<file path="src/rtl/color_fsm_driver.sv">
// color_fsm_driver
//
// Steers a two-state Color Moore FSM (Blue/Red) to a requested colour.
// Each request reads the peer's current colour. If the colour differs from
// the target, the driver toggles the peer with single-cycle kicks. After each
// kick it waits up to SETTLE cycles for the new colour to show up, and it
// gives up after MAX_RETRY kicks. The outcome is returned through a
// valid/ready completion channel.
//
// Ports:
//   clk          rising-edge clock
//   rst          asynchronous, active-high reset
//   req_valid    request present
//   req_ready    driver idle and able to accept a request
//   req_target   requested colour: 0 = Blue, 1 = Red
//   fsm_in       drives the peer's `in` bus (2'h2 hold, 2'h1 kick/toggle)
//   fsm_out      peer's `out` bus (2'h1 Blue, 2'h2 Red, other values illegal)
//   done_valid   completion present
//   done_ready   consumer accepts the completion
//   done_status  2'b00 OK, 2'b01 TIMEOUT, 2'b10 BAD_ENC
//   done_kicks   number of kicks issued for this request

module color_fsm_driver #(
  parameter int SETTLE    = 2,
  parameter int MAX_RETRY = 3,
  parameter int CNT_W     = 4
) (
  input  logic             clk,
  input  logic             rst,
  input  logic             req_valid,
  output logic             req_ready,
  input  logic             req_target,
  output logic [1:0]       fsm_in,
  input  logic [1:0]       fsm_out,
  output logic             done_valid,
  input  logic             done_ready,
  output logic [1:0]       done_status,
  output logic [CNT_W-1:0] done_kicks
);

  localparam logic [1:0] IN_KICK = 2'h1;
  localparam logic [1:0] IN_HOLD = 2'h2;

  localparam logic [1:0] OUT_BLUE = 2'h1;
  localparam logic [1:0] OUT_RED  = 2'h2;

  localparam logic [1:0] ST_OK      = 2'b00;
  localparam logic [1:0] ST_TIMEOUT = 2'b01;
  localparam logic [1:0] ST_BAD_ENC = 2'b10;

  localparam logic [CNT_W-1:0] SETTLE_C    = CNT_W'(SETTLE);
  localparam logic [CNT_W-1:0] MAX_RETRY_C = CNT_W'(MAX_RETRY);
  localparam logic [CNT_W-1:0] CNT_MAX     = {CNT_W{1'b1}};

  // Parameter sanity checks, evaluated at elaboration.
  generate
    if (MAX_RETRY < 1 || MAX_RETRY >= (1 << CNT_W)) begin : g_bad_max_retry
      $error("color_fsm_driver: MAX_RETRY must be in [1, 2**CNT_W - 1]");
    end
    if (SETTLE < 1 || SETTLE >= (1 << CNT_W)) begin : g_bad_settle
      $error("color_fsm_driver: SETTLE must be in [1, 2**CNT_W - 1]");
    end
  endgenerate

  typedef enum logic [2:0] {
    S_IDLE,
    S_CHECK,
    S_KICK,
    S_WAIT,
    S_RESP
  } state_t;

  state_t           state_q, state_d;
  logic             target_q, target_d;
  logic [CNT_W-1:0] kicks_q, kicks_d;
  logic [CNT_W-1:0] settle_q, settle_d;
  logic [1:0]       fsm_in_q, fsm_in_d;
  logic [1:0]       status_q, status_d;
  logic [CNT_W-1:0] done_kicks_q, done_kicks_d;

  logic       out_legal;
  logic       out_match;
  logic [1:0] target_code;

  assign target_code = target_q ? OUT_RED : OUT_BLUE;
  assign out_legal   = (fsm_out == OUT_BLUE) || (fsm_out == OUT_RED);
  assign out_match   = (fsm_out == target_code);

  always_ff @(posedge clk or posedge rst) begin
    if (rst) begin
      state_q      <= S_IDLE;
      target_q     <= 1'b0;
      kicks_q      <= '0;
      settle_q     <= '0;
      fsm_in_q     <= IN_HOLD;
      status_q     <= ST_OK;
      done_kicks_q <= '0;
    end else begin
      state_q      <= state_d;
      target_q     <= target_d;
      kicks_q      <= kicks_d;
      settle_q     <= settle_d;
      fsm_in_q     <= fsm_in_d;
      status_q     <= status_d;
      done_kicks_q <= done_kicks_d;
    end
  end

  always_comb begin
    state_d      = state_q;
    target_d     = target_q;
    kicks_d      = kicks_q;
    settle_d     = settle_q;
    status_d     = status_q;
    done_kicks_d = done_kicks_q;

    case (state_q)
      S_IDLE: begin
        if (req_valid) begin
          target_d = req_target;
          kicks_d  = '0;
          settle_d = '0;
          state_d  = S_CHECK;
        end
      end

      S_CHECK: begin
        // The illegal-encoding test comes first, so a stuck bus is never
        // mistaken for a colour.
        if (!out_legal) begin
          status_d     = ST_BAD_ENC;
          done_kicks_d = kicks_q;
          state_d      = S_RESP;
        end else if (out_match) begin
          status_d     = ST_OK;
          done_kicks_d = '0;
          state_d      = S_RESP;
        end else begin
          state_d = S_KICK;
        end
      end

      S_KICK: begin
        kicks_d  = (kicks_q == CNT_MAX) ? kicks_q : kicks_q + 1'b1;
        settle_d = '0;
        state_d  = S_WAIT;
      end

      S_WAIT: begin
        if (!out_legal) begin
          status_d     = ST_BAD_ENC;
          done_kicks_d = kicks_q;
          state_d      = S_RESP;
        end else if (out_match) begin
          status_d     = ST_OK;
          done_kicks_d = kicks_q;
          state_d      = S_RESP;
        end else begin
          settle_d = settle_q + 1'b1;
          if (settle_d == SETTLE_C) begin
            if (kicks_q < MAX_RETRY_C) begin
              state_d = S_KICK;
            end else begin
              status_d     = ST_TIMEOUT;
              done_kicks_d = kicks_q;
              state_d      = S_RESP;
            end
          end
        end
      end

      S_RESP: begin
        if (done_ready) begin
          state_d = S_IDLE;
        end
      end

      default: begin
        state_d = S_IDLE;
      end
    endcase

    // fsm_in is registered from the next state. The kick code therefore
    // appears in exactly the cycle in which the FSM sits in KICK. It comes
    // straight from a flop, so it cannot glitch.
    fsm_in_d = (state_d == S_KICK) ? IN_KICK : IN_HOLD;
  end

  assign req_ready   = (state_q == S_IDLE);
  assign done_valid  = (state_q == S_RESP);
  assign fsm_in      = fsm_in_q;
  assign done_status = status_q;
  assign done_kicks  = done_kicks_q;

endmodule
</file>
<file path="config.mk">
export PLATFORM = ihp-sg13g2
export DESIGN_NAME = color_fsm_driver
export DESIGN_NICKNAME = d
export VERILOG_FILES = /design/src/rtl/color_fsm_driver.sv
export SDC_FILE = /design/constraint.sdc
export NUM_CORES = 1
export LEC_CHECK = 0
export ABC_AREA = 1
export BUFFER_PORTS_ARGS = -buffer_cell sg13g2_buf_2
export CAP_MARGIN = 20
export CORE_MARGIN = 25
export CORE_UTILIZATION = 50
export CTS_BUF_LIST = sg13g2_buf_4 sg13g2_buf_8 sg13g2_buf_16
export CTS_CLUSTER_DIAMETER = 40
export DETAILED_ROUTE_END_ITERATION = 16
export MAX_ROUTING_LAYER = Metal4
export PLACE_DENSITY = 0.84
export SYNTH_ARGS = -nofsm -noshare
export SYNTH_HDL_FRONTEND = slang
export SYNTH_SLANG_ARGS = --single-unit
</file>
<file path="constraint.sdc">
create_clock -name clk -period 1 [get_ports clk]
set_clock_uncertainty 0.1 [all_clocks]
set_input_delay 0.2 -clock clk [delete_from_list [all_inputs] [get_ports clk]]
set_output_delay 0.2 -clock clk [all_outputs]
set_load 0.01 [all_outputs]
</file>
==> impl_metrics.yaml, run 1 <==
run_status:
  status: "finished, violations left"
  failed_checks: "negative setup slack"
cts:
  cts.htree.levels: 2
  clk_pin_slew_worst_paths_ns: 0.04
  insertion_delay_ns: 0.19
  cts-buffers-inserted: 5
  clk_root_buffer_cell: "sg13g2_buf_4"
  clock_tree_from_tritoncts: "built"
  clock_sinks: 20
  cts-root-to-sink-buffers: 2
global_route:
  grt_overflow_total: 0
  grt_pass1_wl_um: 5460
  grt_max_degree: 9
  global_route.usage.total_pct: 5.46
  first_global_vias: 931
  antenna_violations_before_repair: 0
min_path:
  worstHoldEndpoint: "target_q"
  hold_class: "in2reg"
  hp-start: "req_target"
  worst_hold_path.num_cells: 3
final_layout:
  n_fill_cell: 195
  final-seq-area_um2: 985
  instances_no_fill: 175
  drive_gt1_share_pct: 32.0
  diodes: 0
  layout_commonest_cell: "sg13g2_nand2_1"
  nNetsFinal: 184
  combined_area_of_the_multi_input_logic_cells_um2: 846
  layout.cells.most_common_list: "sg13g2_nand2_1 (21), sg13g2_nand3_1 (19), sg13g2_buf_2 (19), sg13g2_dfrbpq_1 (17), sg13g2_buf_1 (17)"
  layout-area-overhead-vs-synth_pct: 22.4
logic_synthesis:
  synth-compound-area-share_pct: 3.73
  synth.area.top_cells: "sg13g2_dfrbpq_1 (50%), sg13g2_nand2_1 (11%), sg13g2_nand3_1 (8.9%)"
  combinational_family_with_the_most_area_after_synthesis: "simple AND/OR/NAND/NOR gates"
  synthesis.yosys.warnings: 1
  synth_cell_types: 19
  synth_mux_area_share_pct: 0
  synth_fp_nets: 138
  synthesis.area_um2: 1950
  avgSynthCellArea_um2: 14.8
  post-synth-top-area-fraction_pct: 50.4
  yosys.area_share.simple_pct: 36.3
  yosysTopAreaCell: "sg13g2_dfrbpq_1"
  synth-seq-area-share_pct: 50.4
  ys_ff_latch: 20
  synth_xor_area_share_pct: 1.49
  post_synth_inst_count: 131
placed_design:
  routabilityCongestion: 0.602
  io_buffer_count: 16
  hpwlAfterDp_um: 2630
  dp.cells: 159
floorplan:
  die_height_um: 112
  std_cell_rows: 16
  die_w_um: 112
  ioPinCount: 17
  taps: 0
  core_area_um2: 3740
  die_area_um2: 12600
  initial_core_util_pct: 51.9
route:
  wire_per_inst_um: 20.0
  vias_per_cell: 5.47
  via_count: 958
  drc: 0
  drtIter0Drc: 71
  first_pass_detailed_route_iteration_total: 4
  drtAntennaViolNets: 0
  wl_um: 3500
power:
  worst_ir_drop_vdd_mv: 9.09
  powerDensity_nw_per_um2: 1060
  power.static_leakage_nw: 100
sta:
  report.final.setup_viol: 9
  setup_total_negative_slack_ns: -0.175
  min_period_over_period_pct: 104
  rsz_0062_raised_after_global_routing: "true"
  slew_viol_final: 0
  max_freq_mhz: 963
  relative_slew_margins_pct: 93.7
  holdWs_ns: 0.0909
  drv_fanout: 0
  final-hold-violation-count: 0
  timing.final.crit_period_ns: 1.04
  worst_slack_ns: -0.0384
  timing_worst_slew_pin_value_ns: 0.157
setup_path:
  cp_data_arrival_time_ns: 1.01
  reg2reg_to: "done_kicks[1]"
  critPathLaunchType: "register"
  critical-path-max-stage-delay_ns: 0.20
  r2r_cells: 9
  timing.critical_path.fanout_max: 8
  critical_path.top_delay_family: "simple AND/OR/NAND/NOR gates"
  crit-reg2reg-launch: "state_q[0]"
  timing.critical_path.cells: "inv_4 > nor2_2 > nand2_2 > inv_4 > nand3_1 > buf_4 > nand2_2 > nand2_1 > nand2_1"
  cpMaxStageDelayCell: "sg13g2_dfrbpq_2"
  reg2reg_setup_slack_ns: -0.04
  cp.required_ns: 0.97
  cp_num_buf_inv: 3
  crit_type: "reg2reg"
  cp-end-kind: "register"
flow_run:
  max_cap_violations: 0
## worst min-delay path, stage by stage
cell	delay, ns
sg13g2_buf_2	0.05
sg13g2_nor2_1	0.03
sg13g2_a21oi_1	0.03
## cells by family after synthesis
family / after synthesis
AO/OA/AOI/OAI: 8
XOR/XNOR: 2
buffers and inverters: 18
flip-flops: 20
AND/OR/NAND/NOR: 83
## repair_timing
| item | 4_1_cts | 5_1_grt |
|---|---|---|
| hold buffers | 0 | 0 |
| gates cloned | 0 | 0 |
| endpoints found under the setup margin | 13 | 19 |
| resized for setup | 5 | 13 |
| setup buffers | 7 | 6 |
| pin swaps | 4 | 6 |
## through the flow
stage               setup slack, ns  power (mW)  area [µm²]  utilization [%]
finish                      -0.0384        2.53        2380             63.6
CTS                         -0.0209        2.47        2300             61.4
floorplan                    0.0693        1.89        1950                -
detailed placement          -0.0609        2.06        2160             57.6
global placement            -0.0437        2.04        2160             57.6
global route                 -0.110        2.68        2380             63.6
## synth_stat cells, drive strengths merged
master and count:
xor2 1, o21ai 6, nor2b 4, nor2 15, nand2 37, nand2b 3, dfrbpq 20, nor3 3
inv 16, buf 2, a21oi 2, xnor2 1, nand3b 2, nand3 19
## worst max-delay path by stage
stage | slack (ns) | depth (start not counted) | start | endpoint
after floorplan | 0.07 | 9 | state_q[0] | done_status[1]
after global placement | -0.04 | 9 | state_q[0] | done_kicks[0]
after detailed placement | -0.06 | 9 | state_q[0] | done_kicks[3]
after CTS | -0.02 | 9 | state_q[0] | done_status[1]
after global routing | -0.11 | 9 | state_q[0] | done_kicks[1]
final | -0.04 | 9 | state_q[0] | done_kicks[1]
## layer usage
layer	wire [µm]	share of wire, %	global-route usage, %
Metal3	1290	37	5.52
Metal4	103	2.9	0
Metal2	2100	60	10.8
Metal5	0	0	-
## final cells by class
type | instances | area share (%)
timing repair buffer | 41 | 15.9
inverter | 16 | 4.19
multi-input combinational | 93 | 35.5
sequential | 20 | 41.4
clock buffer | 5 | 3.05
## state kept, by name (all words and copies together) (netlist names)
register and count:
done_kicks 4, fsm_in 2, done_status 2, state_q 3, settle_q 4, target_q 1, kicks_q 4
## report_power, final
part	total, mW	switching [mW]	internal (mW)
sequential	1.43	0.0863	1.34
combinational	0.748	0.441	0.307
clock	0.358	0.174	0.184
total	2.53	0.701	1.83
Note: power is estimated with default switching activity, not from simulation.
==> run 2: changes to the inputs <==
--- a/config.mk
+++ b/config.mk
@@ -8,13 +8,13 @@
 export ABC_AREA = 1
 export BUFFER_PORTS_ARGS = -buffer_cell sg13g2_buf_2
 export CAP_MARGIN = 20
-export CORE_MARGIN = 25
-export CORE_UTILIZATION = 50
+export CORE_AREA = 25 25 88 91
 export CTS_BUF_LIST = sg13g2_buf_4 sg13g2_buf_8 sg13g2_buf_16
 export CTS_CLUSTER_DIAMETER = 40
 export DETAILED_ROUTE_END_ITERATION = 16
+export DIE_AREA = 0 0 113 116
 export MAX_ROUTING_LAYER = Metal4
-export PLACE_DENSITY = 0.84
+export PLACE_DENSITY = 0.8
 export SYNTH_ARGS = -nofsm -noshare
 export SYNTH_HDL_FRONTEND = slang
 export SYNTH_SLANG_ARGS = --single-unit
==> constraint.sdc (replaced) <==
create_clock -name clk -period 1.3 [get_ports clk]
set_clock_uncertainty 0.1 [all_clocks]
set_input_delay 0.26 -clock clk [delete_from_list [all_inputs] [get_ports clk]]
set_output_delay 0.26 -clock clk [all_outputs]
set_load 0.01 [all_outputs]
==> impl_metrics.yaml, run 2 (synthesis gave the netlist of run 1 again) <==
setup_path:
  cp.required_ns: 1.27
  crit_path_frequent_cell: "sg13g2_nand3_1"
  cp_data_arrival_time_ns: 1.16
  critPathLaunchType: "register"
  cp_num_buf_inv: 1
  reg2reg_setup_slack_ns: 0.10
  cp-end-kind: "register"
  crit_type: "reg2reg"
  cpMaxStageDelayCell: "sg13g2_nand3_1"
  timing.critical_path.fanout_max: 8
  critical-path-max-stage-delay_ns: 0.28
  timing.critical_path.cells: "nor2_1 > nor2b_2 > nand3_1 > buf_1 > nand3_1 > nand2_1"
  first_element_of_the_critical_path: "settle_q[2]"
  crit-reg2reg-launch: "settle_q[2]"
  critical_path.top_delay_family: "simple AND/OR/NAND/NOR gates"
final_layout:
  layout_commonest_cell: "sg13g2_nand2_1"
  nNetsFinal: 163
  diodes: 0
  final_util_pct: 53.2
  layout.cells.most_common_list: "sg13g2_nand2_1 (30), sg13g2_dfrbpq_1 (20), sg13g2_nand3_1 (19), sg13g2_buf_2 (17), sg13g2_inv_1 (14)"
  drive_gt1_share_pct: 22.7
  layout-area-overhead-vs-synth_pct: 9.70
route:
  routedLengthmetal2_um: 1840
  via_count: 885
  wl_um: 3170
  drc: 0
  drtAntennaViolNets: 0
  drtIter0Drc: 44
  metal3_length_um: 1230
  wire_per_inst_um: 20.6
  metal4_wirelength_um: 103
  vias_per_cell: 5.75
  first_pass_detailed_route_iteration_total: 4
flow_run:
  max_cap_violations: 0
sta:
  drv_fanout: 0
  setup_total_negative_slack_ns: 0
  timing_worst_slew_pin_value_ns: 0.301
  relative_slew_margins_pct: 88.0
  holdWs_ns: 0.157
  rsz_0062_raised_after_global_routing: "false"
  slew_viol_final: 0
  timing.final.crit_period_ns: 1.20
  max_freq_mhz: 834
  final-hold-violation-count: 0
  report.final.setup_viol: 0
  min_period_over_period_pct: 92.2
cts:
  insertion_delay_ns: 0.18
  cts-root-to-sink-buffers: 2
  cts.htree.levels: 2
  clk_pin_slew_worst_paths_ns: 0.04
  clock_tree_from_tritoncts: "built"
  clock_sinks: 20
  clk_root_buffer_cell: "sg13g2_buf_4"
  cts-buffers-inserted: 5
power:
  worst_ir_drop_vdd_mv: 5.28
  p_sw_uw: 478
  internal_power_mw: 1.34
  sw_frac_of_total_pct: 26.3
  relative_contribution_of_the_clock_network_to_total_power_pct: 14.6
  powerDensity_nw_per_um2: 852
  power.static_leakage_nw: 127
  seq_power_share_pct: 60.2
  p_comb_share_pct: 25.2
min_path:
  hp-start: "req_target"
  hold_class: "in2reg"
floorplan:
  die_height_um: 116
  taps: 0
  core_area_um2: 4010
  die_w_um: 113
  die_area_um2: 13100
  ioPinCount: 17
  std_cell_rows: 17
  initial_core_util_pct: 48.5
placed_design:
  io_buffer_count: 16
  hpwlAfterDp_um: 2620
  routabilityCongestion: 0.598
global_route:
  first_global_vias: 845
  grt_overflow_total: 0
  grt_pass1_wl_um: 5160
  global_route.usage.total_pct: 4.92
  grt_max_degree: 9
  antenna_violations_before_repair: 0
run_status:
  status: "finished, final reports clean"
-- run 2: cell type report --
type | count | area (µm²)
Multi-Input combinational cell | 93 | 807
Timing Repair Buffer | 20 | 176
Inverter | 16 | 98.0
Fill cell | 230 | 1880
Clock buffer | 5 | 72.6
Sequential cell | 20 | 980
-- run 2: worst reg2reg max path, stage by stage, from the launching register on --
cell and delay, ns:
sg13g2_dfrbpq_1 0.22, sg13g2_nor2_1 0.09, sg13g2_nor2b_2 0.14, sg13g2_nand3_1 0.28, sg13g2_buf_1 0.14, sg13g2_nand3_1 0.04, sg13g2_nand2_1 0.06
-- run 2: what timing repair did --
item	in CTS	in global routing
resized for setup	0	0
hold buffers	0	0
endpoints found under the setup margin	0	1
setup buffers	0	0
-- run 2: final timing paths --
kind | cells past startpoint | endpoint
worst max-delay path | 6 | done_status[0]
worst min-delay path | 3 | target_q
worst max register to register | 6 | done_status[0]
worst min register to register | 2 | done_status[1]
max in group asynchronous | 3 | done_kicks[0]
min in group asynchronous | 2 | settle_q[2]
-- run 2: layer usage --
metal   vias up  share of wire, %  GRT usage (%)
Metal1      475                 -              -
Metal2      389                58           9.85
Metal3       21                39           4.93
Metal4        0               3.2              0
Metal5        -                 0              -
-- run 2: power groups by stage --
stage	clock (mW)	sequential, mW	combinational, mW
6_report	0.265	1.09	0.458
4_1_cts	0.272	1.09	0.466
5_1_grt	0.295	1.11	0.518
2_1_floorplan	0	1.10	0.352
3_3_place_gp	0	1.10	0.448
3_5_place_dp	0	1.11	0.463
-- run 2: through the flow --
step	area (µm²)	power, mW	instances	setup slack, ns
after floorplan	1950	1.45	131	0.360
after global placement	2060	1.55	149	0.194
after detailed placement	2060	1.57	149	0.108
after CTS	2130	1.83	154	0.0941
after global routing	2130	1.92	154	0.00271
final	2130	1.82	154	0.101
